### config.mk
export PLATFORM = ihp-sg13g2
export DESIGN_NAME = mem_loader
export DESIGN_NICKNAME = d
export VERILOG_FILES = /design/src/rtl/mem_loader.sv
export SDC_FILE = /design/constraint.sdc
export NUM_CORES = 1
export LEC_CHECK = 0
export ABC_AREA = 1
export BUFFER_PORTS_ARGS = -buffer_cell sg13g2_buf_4
export CAP_MARGIN = 10
export CORE_MARGIN = 30
export CORE_UTILIZATION = 45
export CTS_CLUSTER_DIAMETER = 120
export DETAILED_ROUTE_END_ITERATION = 6
export GPL_TIMING_DRIVEN = 0
export HOLD_SLACK_MARGIN = 0.1
export PLACE_DENSITY = 0.71
export SYNTH_ARGS = -nofsm -noshare
export SYNTH_HDL_FRONTEND = slang
export SYNTH_SLANG_ARGS = --single-unit
### constraint.sdc
create_clock -name clk -period 1.98 [get_ports clk]
set_clock_uncertainty 0.1 [all_clocks]
set_input_delay 0.198 -clock clk [delete_from_list [all_inputs] [get_ports clk]]
set_output_delay 0.198 -clock clk [all_outputs]
set_load 0.03 [all_outputs]
### src/rtl/mem_loader.sv
// Byte-stream to 16-bit memory-card loader: sets the address register, assembles two bytes, strobes MI.
// Optional MEM_LOADER_CHECKSUM_EN adds a running 16-bit sum of written words on port checksum.
module mem_loader #(
  parameter int HIGH_FIRST = 1
) (
  input  logic        clk,
  input  logic        reset,
  input  logic        start,
  input  logic [15:0] start_addr,
  input  logic [15:0] word_count,
  input  logic [7:0]  in_data,
  input  logic        in_valid,
  output logic        in_ready,
  output logic [15:0] bus_out,
  output logic        bus_en,
  output logic        AI_bar,
  output logic        MI,
  output logic        busy,
  output logic        done,
`ifdef MEM_LOADER_CHECKSUM_EN
  output logic [15:0] checksum,
`endif
  output logic        rom_err
);

  typedef enum logic [2:0] {IDLE, SETADDR, RXB0, RXB1, WRITE, FIN} state_t;

  state_t      state_reg;
  logic [15:0] addr_reg;
  logic [15:0] remaining_reg;
  logic [7:0]  first_byte_reg;
  logic [15:0] rx_word;

  // Word as it will look once the byte currently on in_data is taken in RXB1.
  always_comb begin
    rx_word = (HIGH_FIRST != 0) ? {first_byte_reg, in_data} : {in_data, first_byte_reg};
  end

  // Outputs are registered: each transition loads the output values of the state being entered.
  always_ff @(posedge clk) begin
    if (reset) begin
      state_reg      <= IDLE;
      addr_reg       <= 16'h0000;
      remaining_reg  <= 16'h0000;
      first_byte_reg <= 8'h00;
      in_ready       <= 1'b0;
      bus_out        <= 16'h0000;
      bus_en         <= 1'b0;
      AI_bar         <= 1'b1;
      MI             <= 1'b0;
      busy           <= 1'b0;
      done           <= 1'b0;
      rom_err        <= 1'b0;
`ifdef MEM_LOADER_CHECKSUM_EN
      checksum       <= 16'h0000;
`endif
    end else begin
      in_ready <= 1'b0;
      bus_en   <= 1'b0;
      AI_bar   <= 1'b1;
      MI       <= 1'b0;
      done     <= 1'b0;
      busy     <= 1'b1;
      case (state_reg)
        IDLE: begin
          busy <= 1'b0;
          if (start) begin
            addr_reg      <= start_addr;
            remaining_reg <= word_count;
            rom_err       <= 1'b0;
            busy          <= 1'b1;
`ifdef MEM_LOADER_CHECKSUM_EN
            checksum      <= 16'h0000;
`endif
            if (word_count == 16'h0000) begin
              state_reg <= FIN;
              done      <= 1'b1;
            end else begin
              state_reg <= SETADDR;
              bus_en    <= 1'b1;
              AI_bar    <= 1'b0;
              bus_out   <= start_addr;
            end
          end
        end
        SETADDR: begin
          state_reg <= RXB0;
          in_ready  <= 1'b1;
        end
        RXB0: begin
          in_ready <= 1'b1;
          if (in_valid) begin
            first_byte_reg <= in_data;
            state_reg      <= RXB1;
          end
        end
        RXB1: begin
          if (in_valid) begin
            state_reg <= WRITE;
            bus_en    <= 1'b1;
            MI        <= 1'b1;
            bus_out   <= rx_word;
            if (addr_reg < 16'h0100) rom_err <= 1'b1;
          end else begin
            in_ready <= 1'b1;
          end
        end
        WRITE: begin
          addr_reg      <= addr_reg + 16'd1;
          remaining_reg <= remaining_reg - 16'd1;
`ifdef MEM_LOADER_CHECKSUM_EN
          checksum      <= checksum + bus_out;
`endif
          if (remaining_reg == 16'd1) begin
            state_reg <= FIN;
            done      <= 1'b1;
          end else begin
            state_reg <= SETADDR;
            bus_en    <= 1'b1;
            AI_bar    <= 1'b0;
            bus_out   <= addr_reg + 16'd1;
          end
        end
        FIN: begin
          state_reg <= IDLE;
          busy      <= 1'b0;
        end
        default: begin
          state_reg <= IDLE;
          busy      <= 1'b0;
        end
      endcase
    end
  end

endmodule

==> out/results.txt, run 1 <==
Worst setup path startpoint = state_reg[1]$_SDFFE_PP0P_
Routed len/inst = 28.1 µm
Die area = 33200 µm²
Yosys synthesis warning count = 1
Status = finished with violations
Post-synthesis mux area share = 0
Worst r2r src = state_reg[1]$_SDFFE_PP0P_
PortBufs = 65
First-pass GRT wire length = 29600 µm
Xor and xnor area share after synthesis = 0
Pwr/cell area = 431 nW/µm²
Final Max Tran Viols = 0
Syn_area_per_cell = 14.5 µm²
Design Power = 0.00412 W
Diode count = 0
DP HPWL = 15100 µm
Final Util = 0.649
Hold Crit Class = in2reg
Row count = 32
Clock-pin slew on the worst setup and hold paths = 30 ps
Clk buf depth = 2
CTS tree = built
Largest net degree at the start of global routing = 17
Syn Inst Count = 463
Yosys top cell area share = 0.481
Area grow syn2layout = 42.3%
Iteration-0 DRC Markers = 325
Die H = 182 µm
Compound-Gate Fraction of Synth Area = 0.229
Biggest area consumer among synthesized cells = dfrbpq_1
DRT Pass-1 Iters = 5
Metal3 WL = 8240 µm
Worst Hold Launch = word_count[7]
Worst Path Required = 2060 ps
Largest family of logic cells by synthesized area = compound AO/OA/AOI/OAI gates
Leakage = 386 nW
Max-cap violations = 0
Simple-gate portion of the synthesized area = 0.214
Initial Utilization = 0.456
Setup Viol. Count Final = 0
CTS Sinks = 66
Total wire length = 19600 µm
Critical path fanouts, max = 8
Least-Margin Pin Slew = 309 ps
Slew HR = 0.877
Fraction of the cycle the final worst path needs = 0.964
I/O pin count = 67
Finished Layout Cells = 697
Grt ovf = 0
FF+latch count, synth = 66
Register area share after synthesis = 0.481
Placed cells = 619
Crit path time final = 1910 ps
CTS H-tree depth = 4
Via Count = 4234
Top routing layer used = Metal5
Fmax = 0.524 GHz
Crit Path Class = reg2reg
Metal4 routed WL = 1290 µm
Vias in the first global route = 4192
Failing checks = max-fanout violations
Worst skew pair latency = 340 ps
Max-fanout violation count = 1
Max VDD drop = 6.45 mV
Initial antenna violation count = 0
Antenna viol nets, final = 0
Cell variety after synth = 28
Endpoints failing hold = 0
Mapped Area = 6720 µm²
Synth area leaders = dfrbpq_1 48%, a21oi_1 10%, o21ai_1 7.7%
Post-route DRC = 0
Clock tree root driver cell = buf_4
Critical Path AT = 1990 ps
Startpoint Class = register
RSZ-0062 raised after global routing = true
Tap cells = 0
Place WS = -245 ps
GP Congestion = 0.513
Total CTS buffers = 17
Worst setup EP type = register
Die X = 182 µm
Worst Slack Setup Final = 70.3 ps
Fin nets = 729
Layout cell share with drive strength beyond 1 = 0.154
CORE AREA = 14700 µm²
Global router's overall resource usage = 0.0796
Vias/cell = 6.07
DRT Metal2 WL = 9960 µm
cell families after synthesis:
family / after synthesis
compound gates: 157
flops: 66
other cells: 1
buf+inv: 79
simple gates: 160
cells in the final DEF, fill, tap and decap left out, types with 4 or more instances in the layout:
master,synthesis,layout
dfrbpq_1,66,66
inv_1,50,64
nand3_1,23,23
nor3_1,10,10
nand2b_1,9,9
buf_2,3,8
a221oi_1,19,19
buf_4,0,67
a21oi_1,75,74
tiehi,1,66
nand2_2,2,4
nand2_1,44,42
nor3_2,5,5
a22oi_1,4,4
nor2b_1,5,5
and3_1,11,11
nand4_1,5,5
dlygate4sd3_1,0,43
o21ai_1,57,57
nor4_1,11,10
buf_1,24,48
buf_8,1,17
nor2_1,30,29
Yosys cell counts:
| cell | count |
|---|---|
| a21oi_1 | 75 |
| dfrbpq_1 | 66 |
| o21ai_1 | 57 |
| inv_1 | 50 |
| nand2_1 | 44 |
| nor2_1 | 30 |
| buf_1 | 24 |
| nand3_1 | 23 |
| a221oi_1 | 19 |
| and3_1 | 11 |
| nor4_1 | 11 |
| nor3_1 | 10 |
| nand2b_1 | 9 |
| nand4_1 | 5 |
| nor2b_1 | 5 |
| nor3_2 | 5 |
| a22oi_1 | 4 |
| buf_2 | 3 |
| a21o_1 | 2 |
| nand2_2 | 2 |
| and2_1 | 1 |
| buf_8 | 1 |
| inv_2 | 1 |
| nand2b_2 | 1 |
| nand3b_1 | 1 |
| nor2_2 | 1 |
| or2_1 | 1 |
| tiehi | 1 |
routing by layer:
layer / vias to the layer above / global-route usage
Metal1: 2070 / -
Metal2: 1932 / 0.204
Metal3: 226 / 0.119
Metal4: 6 / 0.00530
Metal5: - / 0
final cells by class:
type	instances	area, µm²
clock inverter	14	76.2
tie	66	479
fill	763	5180
buffer	28	225
inverter	51	279
timing repair buffer	138	1880
clock buffer	17	392
sequential	66	3230
multi-input combinational	317	3010
worst paths after layout:
path / end / slack (ps) / cells past startpoint
min: done$_SDFF_PP0_ / 170 / 5
max reg2reg: addr_reg[7]$_SDFFE_PP0P_ / 70 / 9
min reg2reg: bus_out[3]$_SDFFE_PP0P_ / 190 / 2
max: addr_reg[7]$_SDFFE_PP0P_ / 70 / 9
report_power, final:
group          switching (W)  total, W  internal (W)
Combinational       0.000538  0.000895      0.000357
Sequential          0.000101   0.00219       0.00209
Clock               0.000407   0.00104      0.000630
through the flow:
step	setup TNS (ps)	cell area, µm²	hold WS (ps)
2_1_floorplan	0	7200	167
3_3_place_gp	-85.5	8140	178
3_5_place_dp	-1720	8330	185
4_1_cts	0	9530	138
5_1_grt	-19.9	9570	174
6_report	0	9570	170
worst max-delay path, stage by stage, from the launching register on:
cell and delay [ps]:
dfrbpq_1 220, nor2_2 170, nand2_2 140, buf_1 150
buf_1 190, buf_1 170, buf_1 210, a21oi_1 120
nand2_1 120, a221oi_1 170
repair_timing:
action	in CTS	in global routing
setup endpoints to repair	12	23
setup buffers	0	4
endpoints found under the hold margin	59	0
pin swaps	0	2
gates resized for setup	7	3
gates cloned	0	0
hold buffers	43	0
Note: power is estimated with default switching activity, not from simulation.
==> run 2: changes to the inputs <==
==> constraint.sdc (replaced) <==
create_clock -name clk -period 1.98 [get_ports clk]
set_clock_uncertainty 0.1 [all_clocks]
set_input_delay 0.297 -clock clk [delete_from_list [all_inputs] [get_ports clk]]
set_output_delay 0.297 -clock clk [all_outputs]
set_load 0.03 [all_outputs]
==> run 2 against run 1 <==
Utilization shrank 1.8 points. Global-route usage shrank 0.17 points. The flow still finishes with violations (max-fanout violations). Final cell count shrank 2.3%. Clock power is essentially flat. Design area shrank 2.7%. Count of clock-buffer cells in the layout is the same. Largest cell class unchanged. Fmax grew 1.2%. Die area is the same.
==> out/results.txt, run 2 (synthesized netlist as in run 1, its figures left out) <==
Status = finished with violations
Failing checks = max-fanout violations
Hold Crit Class = in2reg
Worst setup EP type = register
Row count = 32 (unchanged)
Combinational share of power = 0.212 (-0.005)
Diode count = 0 (unchanged)
Die area = 33200 µm² (unchanged)
# fillers = 791 (+3.7%)
Vias/cell = 6.09 (+0.17%)
Via Count = 4144 (-2.1%)
Startpoint Class = register
Worst skew pair latency = 340 ps (about the same)
Grt ovf = 0 (unchanged)
Initial antenna violation count = 0 (unchanged)
Leakage = 395 nW (+2.3%)
Slew HR = 0.884 (+0.00764)
Layout cell share with drive strength beyond 1 = 0.157 (+0.00361)
Max-fanout violation count = 1 (unchanged)
I/O pin count = 67 (unchanged)
Global router's overall resource usage = 0.0779 (-0.00172)
Setup Viol. Count Final = 0 (unchanged)
Fmax = 0.530 GHz (+1.2%)
Total wire length = 19200 µm (-2.0%)
Commonest non-fill, non-tap cell in the layout = a21oi_1
Pwr/cell area = 440 nW/µm² (+2.3%)
Clk pwr share = 0.255 (+0.003)
Switching share of power = 0.254 (about the same)
Crit path time final = 1890 ps (-23.2 ps)
Die H = 182 µm (unchanged)
Tap cells = 0 (unchanged)
Clock tree root driver cell = buf_4
Area of the multi-input gates = 3010 µm² (unchanged)
Place WS = -344 ps (-99.0 ps)
Final Max Tran Viols = 0 (unchanged)
CTS tree = built
Most frequent cells in the layout = 74 x a21oi_1, 67 x buf_4, 66 x dfrbpq_1, 66 x tiehi, 64 x inv_1
Setup TNS = 0 ps (unchanged)
Routed len/inst = 28.1 µm (+0.28%)
PortBufs = 65 (unchanged)
CTS H-tree depth = 4 (unchanged)
Worst Path Required = 2080 ps (+20 ps)
Clock-pin slew on the worst setup and hold paths = 30 ps (about the same)
Post-route DRC = 0 (unchanged)
Iteration-0 DRC Markers = 348 (+7.1%)
Final Util = 0.631 (-0.0177)
Vias in the first global route = 4101 (-2.2%)
Reg power frac = 0.534 (+0.003)
DRT Pass-1 Iters = 4 (-1)
Design Power = 0.00410 W (-0.51%)
GP Congestion = 0.513 (unchanged)
Worst hold slack = 117 ps (-52.6 ps)
Antenna viol nets, final = 0 (unchanged)
DP HPWL = 15100 µm (unchanged)
Total CTS buffers = 17 (unchanged)
First-pass GRT wire length = 28900 µm (-2.5%)
CTS Sinks = 66 (unchanged)
Initial Utilization = 0.456 (unchanged)
Area grow syn2layout = 38.5%
RSZ-0062 raised after global routing = true
Largest net degree at the start of global routing = 17 (unchanged)
Worst Slack Setup Final = 93.6 ps (+23.2 ps)
CORE AREA = 14700 µm² (unchanged)
Endpoints failing hold = 0 (unchanged)
Fin nets = 713 (-2.2%)
Least-Margin Pin Slew = 290 ps (-19.1 ps)
Int Pwr = 0.00306 W (-0.55%)
Fraction of the cycle the final worst path needs = 0.953 (-0.0117)
Seq. cell area = 3230 µm² (unchanged)
Crit Path Class = reg2reg
Max-cap violations = 0 (unchanged)
Critical path fanouts, max = 8 (unchanged)
Max VDD drop = 6.22 mV (-3.6%)
Die X = 182 µm (unchanged)
Clk buf depth = 2 (unchanged)
NetSw = 0.00104 W (-0.42%)
Critical Path AT = 1990 ps (about the same)
==> run 2: cell count changes in the layout (fill, tap and decap cells not counted), sizes merged <==
cell         change
dlygate4sd3     -16
==> run 2: stage by stage <==
stage,instances,cell area (µm²)
finish,681,9310
global route,681,9310
CTS,677,9270
detailed placement,619,8330
global placement,593,8140
floorplan,528,7200
==> run 2: what timing repair did <==
item	CTS	global route
gates resized for setup	7	3
pin swaps	0	2
hold buffers	27	0
setup buffers	0	4
hold endpoints to repair	27	0
setup endpoints to repair	12	23
==> run 2: layer usage <==
layer	vias to the layer above	routed length, µm	track usage
Metal1	2035	-	-
Metal2	1884	9790	0.198
Metal3	221	8090	0.118
Metal4	4	1230	0.00516
Metal5	-	42	0
==> run 2: area by class of cell <==
| type | instances | share of cell area |
|---|---|---|
| sequential | 66 | 0.347 |
| multi-input combinational | 317 | 0.323 |
| timing repair buffer | 122 | 0.174 |
| tie | 66 | 0.0515 |
| clock buffer | 17 | 0.0421 |
| inverter | 51 | 0.0300 |
| buffer | 28 | 0.0242 |
| clock inverter | 14 | 0.00819 |
==> run 2: final timing paths <==
check / to / cells after the start / from / slack, ps
worst max-delay path: addr_reg[7]$_SDFFE_PP0P_ / 11 / state_reg[2]$_SDFFE_PP0P_ / 90
worst min-delay path: addr_reg[8]$_SDFFE_PP0P_ / 3 / start_addr[8] / 120
worst max register to register: addr_reg[7]$_SDFFE_PP0P_ / 11 / state_reg[2]$_SDFFE_PP0P_ / 90
worst min register to register: bus_out[3]$_SDFFE_PP0P_ / 2 / bus_out[3]$_SDFFE_PP0P_ / 190
==> run 2: power groups by stage <==
stage | logic (W) | clock network (W) | registers, W
after floorplan | 0.000424 | 0 | 0.00224
after global placement | 0.000757 | 0 | 0.00220
after detailed placement | 0.000807 | 0 | 0.00220
after CTS | 0.000850 | 0.00105 | 0.00219
after global routing | 0.000943 | 0.00112 | 0.00220
final | 0.000869 | 0.00104 | 0.00219
==> run 2: worst max-delay path, cell delays in order, from the launching register on <==
cell	delay, ps
dfrbpq_1	170
buf_2	100
inv_1	150
nand2_1	130
nor2_1	140
inv_1	70
nand2_1	90
buf_1	140
buf_2	180
buf_1	140
buf_1	200
a221oi_1	140
==> run 3: changes to the inputs <==
--- a/config.mk
+++ b/config.mk
@@ -15,6 +15,7 @@
 export GPL_TIMING_DRIVEN = 0
 export HOLD_SLACK_MARGIN = 0.1
 export PLACE_DENSITY = 0.71
+export SETUP_SLACK_MARGIN = 0.5
 export SYNTH_ARGS = -nofsm -noshare
 export SYNTH_HDL_FRONTEND = slang
 export SYNTH_SLANG_ARGS = --single-unit
==> run 3 against run 2 <==
The flow still finishes with violations (max-fanout violations). Hold slack improved by 5.1 ps. Critical path depth unchanged. Sequential power barely moved. Non-clock buffer count increased by 42. Fmax rose by 17%. Worst setup slack better by 280 ps. Final cell count increased by 6.2%. First-iteration DRC count shrank 0.57%. Utilization is 5.5 points higher. Wire length increased by 9.0%. Critical path type unchanged. Largest cell class unchanged. Highest routed layer unchanged.
==> out/results.txt, run 3 (synthesized netlist as in run 1, its figures left out) <==
Place WS = -212 ps (+132 ps)
Metal3 WL = 8680 µm (+7.3%)
Startpoint Class = register
Int Pwr = 0.00323 W (+5.6%)
Global router's overall resource usage = 0.0820 (+0.00411)
Grt ovf = 0 (unchanged)
Clock-pin slew on the worst setup and hold paths = 30 ps (about the same)
Worst setup EP type = register
Via Count = 4456 (+7.5%)
Final Max Tran Viols = 0 (unchanged)
Clk buf depth = 2 (unchanged)
Most frequent cells in the layout = 78 x buf_4, 66 x tiehi, 64 x a21oi_1
Leakage = 366 nW (-7.4%)
DP Area = 8340 µm² (+0.11%)
Clock tree root driver cell = buf_4
First-pass GRT wire length = 30600 µm (+5.8%)
Reg power frac = 0.505 (-0.029)
Tap cells = 0 (unchanged)
RSZ-0062 raised after global routing = true
Initial Utilization = 0.456 (unchanged)
Worst r2r src = addr_reg[0]$_SDFFE_PP0P_
Pwr/cell area = 431 nW/µm² (-2.2%)
Least-Margin Pin Slew = 275 ps (-14.7 ps)
Critical Path AT = 1710 ps (-280 ps)
Diode count = 0 (unchanged)
Switching share of power = 0.260 (+0.00539)
Die H = 182 µm (unchanged)
Max-fanout violation count = 1 (unchanged)
CTS tree = built
Hold Crit Class = in2reg
Hold Crit Depth = 5 (+2)
DRT Pass-1 Iters = 5 (+1)
CTS H-tree depth = 4 (unchanged)
Fmax = 0.622 GHz (+17%)
Max VDD drop = 12.6 mV (+100%)
I/O pin count = 67 (unchanged)
Failing checks = max-fanout violations
Setup Viol. Count Final = 0 (unchanged)
NetSw = 0.00113 W (+8.6%)
Metal4 routed WL = 1650 µm (+35%)
Row count = 32 (unchanged)
PortBufs = 65 (unchanged)
Crit Path Class = reg2reg
Crit path time final = 1610 ps (-278 ps)
DP HPWL = 15200 µm (+0.68%)
Max-cap violations = 0 (unchanged)
GP Congestion = 0.519 (+1.3%)
Total CTS buffers = 17 (unchanged)
Antenna viol nets, final = 0 (unchanged)
# fillers = 720 (-9.0%)
Vias in the first global route = 4293 (+4.7%)
Routed len/inst = 28.9 µm (+2.6%)
Critical path fanouts, max = 3 (-5)
Worst skew pair latency = 340 ps (about the same)
Fraction of the cycle the final worst path needs = 0.813 (-0.140)
Total wire length = 20900 µm (+9.0%)
Iteration-0 DRC Markers = 346 (-0.57%)
Clk pwr share = 0.240 (-0.015)
Fin nets = 755 (+5.9%)
Register-to-Register Setup Slack = 370 ps (+280 ps)
Commonest non-fill, non-tap cell in the layout = buf_4
CTS Sinks = 66 (unchanged)
CORE AREA = 14700 µm² (unchanged)
RR Endpoint = bus_out[15]$_SDFFE_PP0P_
Combinational share of power = 0.255 (+0.043)
Final Cell Area = 10100 µm² (+8.7%)
Worst Path Required = 2090 ps (about the same)
Area grow syn2layout = 50.5%
Slew HR = 0.890 (+0.00587)
Die X = 182 µm (unchanged)
R2r worst-path depth = 11 (unchanged)
Initial antenna violation count = 0 (unchanged)
Worst Slack Setup Final = 371 ps (+278 ps)
Post-route DRC = 0 (unchanged)
Status = finished with violations
Hold endpoint = bus_out[0]$_SDFFE_PP0P_
Vias/cell = 6.16 (+1.3%)
Worst Hold Launch = start_addr[0]
Die area = 33200 µm² (unchanged)
Layout cell share with drive strength beyond 1 = 0.252 (+0.0946)
DRT Metal2 WL = 10500 µm (+7.2%)
Largest net degree at the start of global routing = 17 (unchanged)
Endpoints failing hold = 0 (unchanged)
Setup TNS = 0 ps (unchanged)
==> run 3: changes by cell type in the layout (fill, tap and decap cells not counted), sizes merged <==
| cell | before | now |
|---|---|---|
| dlygate4sd3 | 27 | 28 |
| buf | 140 | 181 |
==> run 3: final cells by class <==
type	count	area (µm²)	area share
sequential	66	3250	0.321
timing repair buffer	164	2160	0.214
buffer	28	303	0.0299
multi-input combinational	317	3150	0.311
inverter	51	308	0.0305
tie	66	479	0.0473
clock buffer	17	392	0.0387
clock inverter	14	76.2	0.00753
==> run 3: power by group through the flow <==
stage | Clock, W | Sequential [W] | Combinational (W)
floorplan | 0 | 0.00224 | 0.000425
global placement | 0 | 0.00220 | 0.000758
detailed placement | 0 | 0.00221 | 0.000806
CTS | 0.00106 | 0.00219 | 0.000969
global route | 0.00111 | 0.00221 | 0.00119
finish | 0.00105 | 0.00220 | 0.00111
==> run 3: how the worst max path moves through the flow <==
stage / start / end / slack [ps]
after floorplan: addr_reg[0]$_SDFFE_PP0P_ / bus_out[15]$_SDFFE_PP0P_ / 500
after global placement: word_count[2] / bus_out[0]$_SDFFE_PP0P_ / 7
after detailed placement: word_count[2] / bus_out[3]$_SDFFE_PP0P_ / -210
after CTS: addr_reg[0]$_SDFFE_PP0P_ / addr_reg[12]$_SDFFE_PP0P_ / 370
after global routing: addr_reg[0]$_SDFFE_PP0P_ / bus_out[15]$_SDFFE_PP0P_ / 220
final: addr_reg[0]$_SDFFE_PP0P_ / bus_out[15]$_SDFFE_PP0P_ / 370
==> run 3: timing repair <==
item | 4_1_cts | 5_1_grt
pin swaps | 23 | 28
resized for setup | 64 | 50
hold buffers | 25 | 3
hold endpoints to repair | 25 | 3
setup buffers | 33 | 12
endpoints found under the setup margin | 53 | 50
==> run 3: through the flow <==
| step | total power (W) | util | instances | hold WS, ps |
|---|---|---|---|---|
| after CTS | 0.00422 | 0.658 | 708 | 101 |
| final | 0.00436 | 0.686 | 723 | 122 |
| after global routing | 0.00451 | 0.686 | 723 | 108 |
| after global placement | 0.00296 | 0.553 | 593 | 178 |
| after floorplan | 0.00266 | - | 528 | 167 |
| after detailed placement | 0.00301 | 0.565 | 619 | 182 |
==> run 3: critical path, cell delays in order (launching register included) <==
cell and delay (ps):
dfrbpq_2 190, nand2_2 70, nor3_2 100, nand4_1 110, buf_2 120, nor3_2 100
nand4_1 190, nor3_2 200, nand2_2 70, nand2_1 40, nand3_1 110, a21oi_1 90
==> run 3: metal layers <==
metal / part of all wire / up-vias / GRT usage
Metal1: - / 2126 / -
Metal3: 0.42 / 280 / 0.123
Metal5: 0.0022 / - / 0
Metal4: 0.079 / 2 / 0.00636
Metal2: 0.50 / 2048 / 0.208
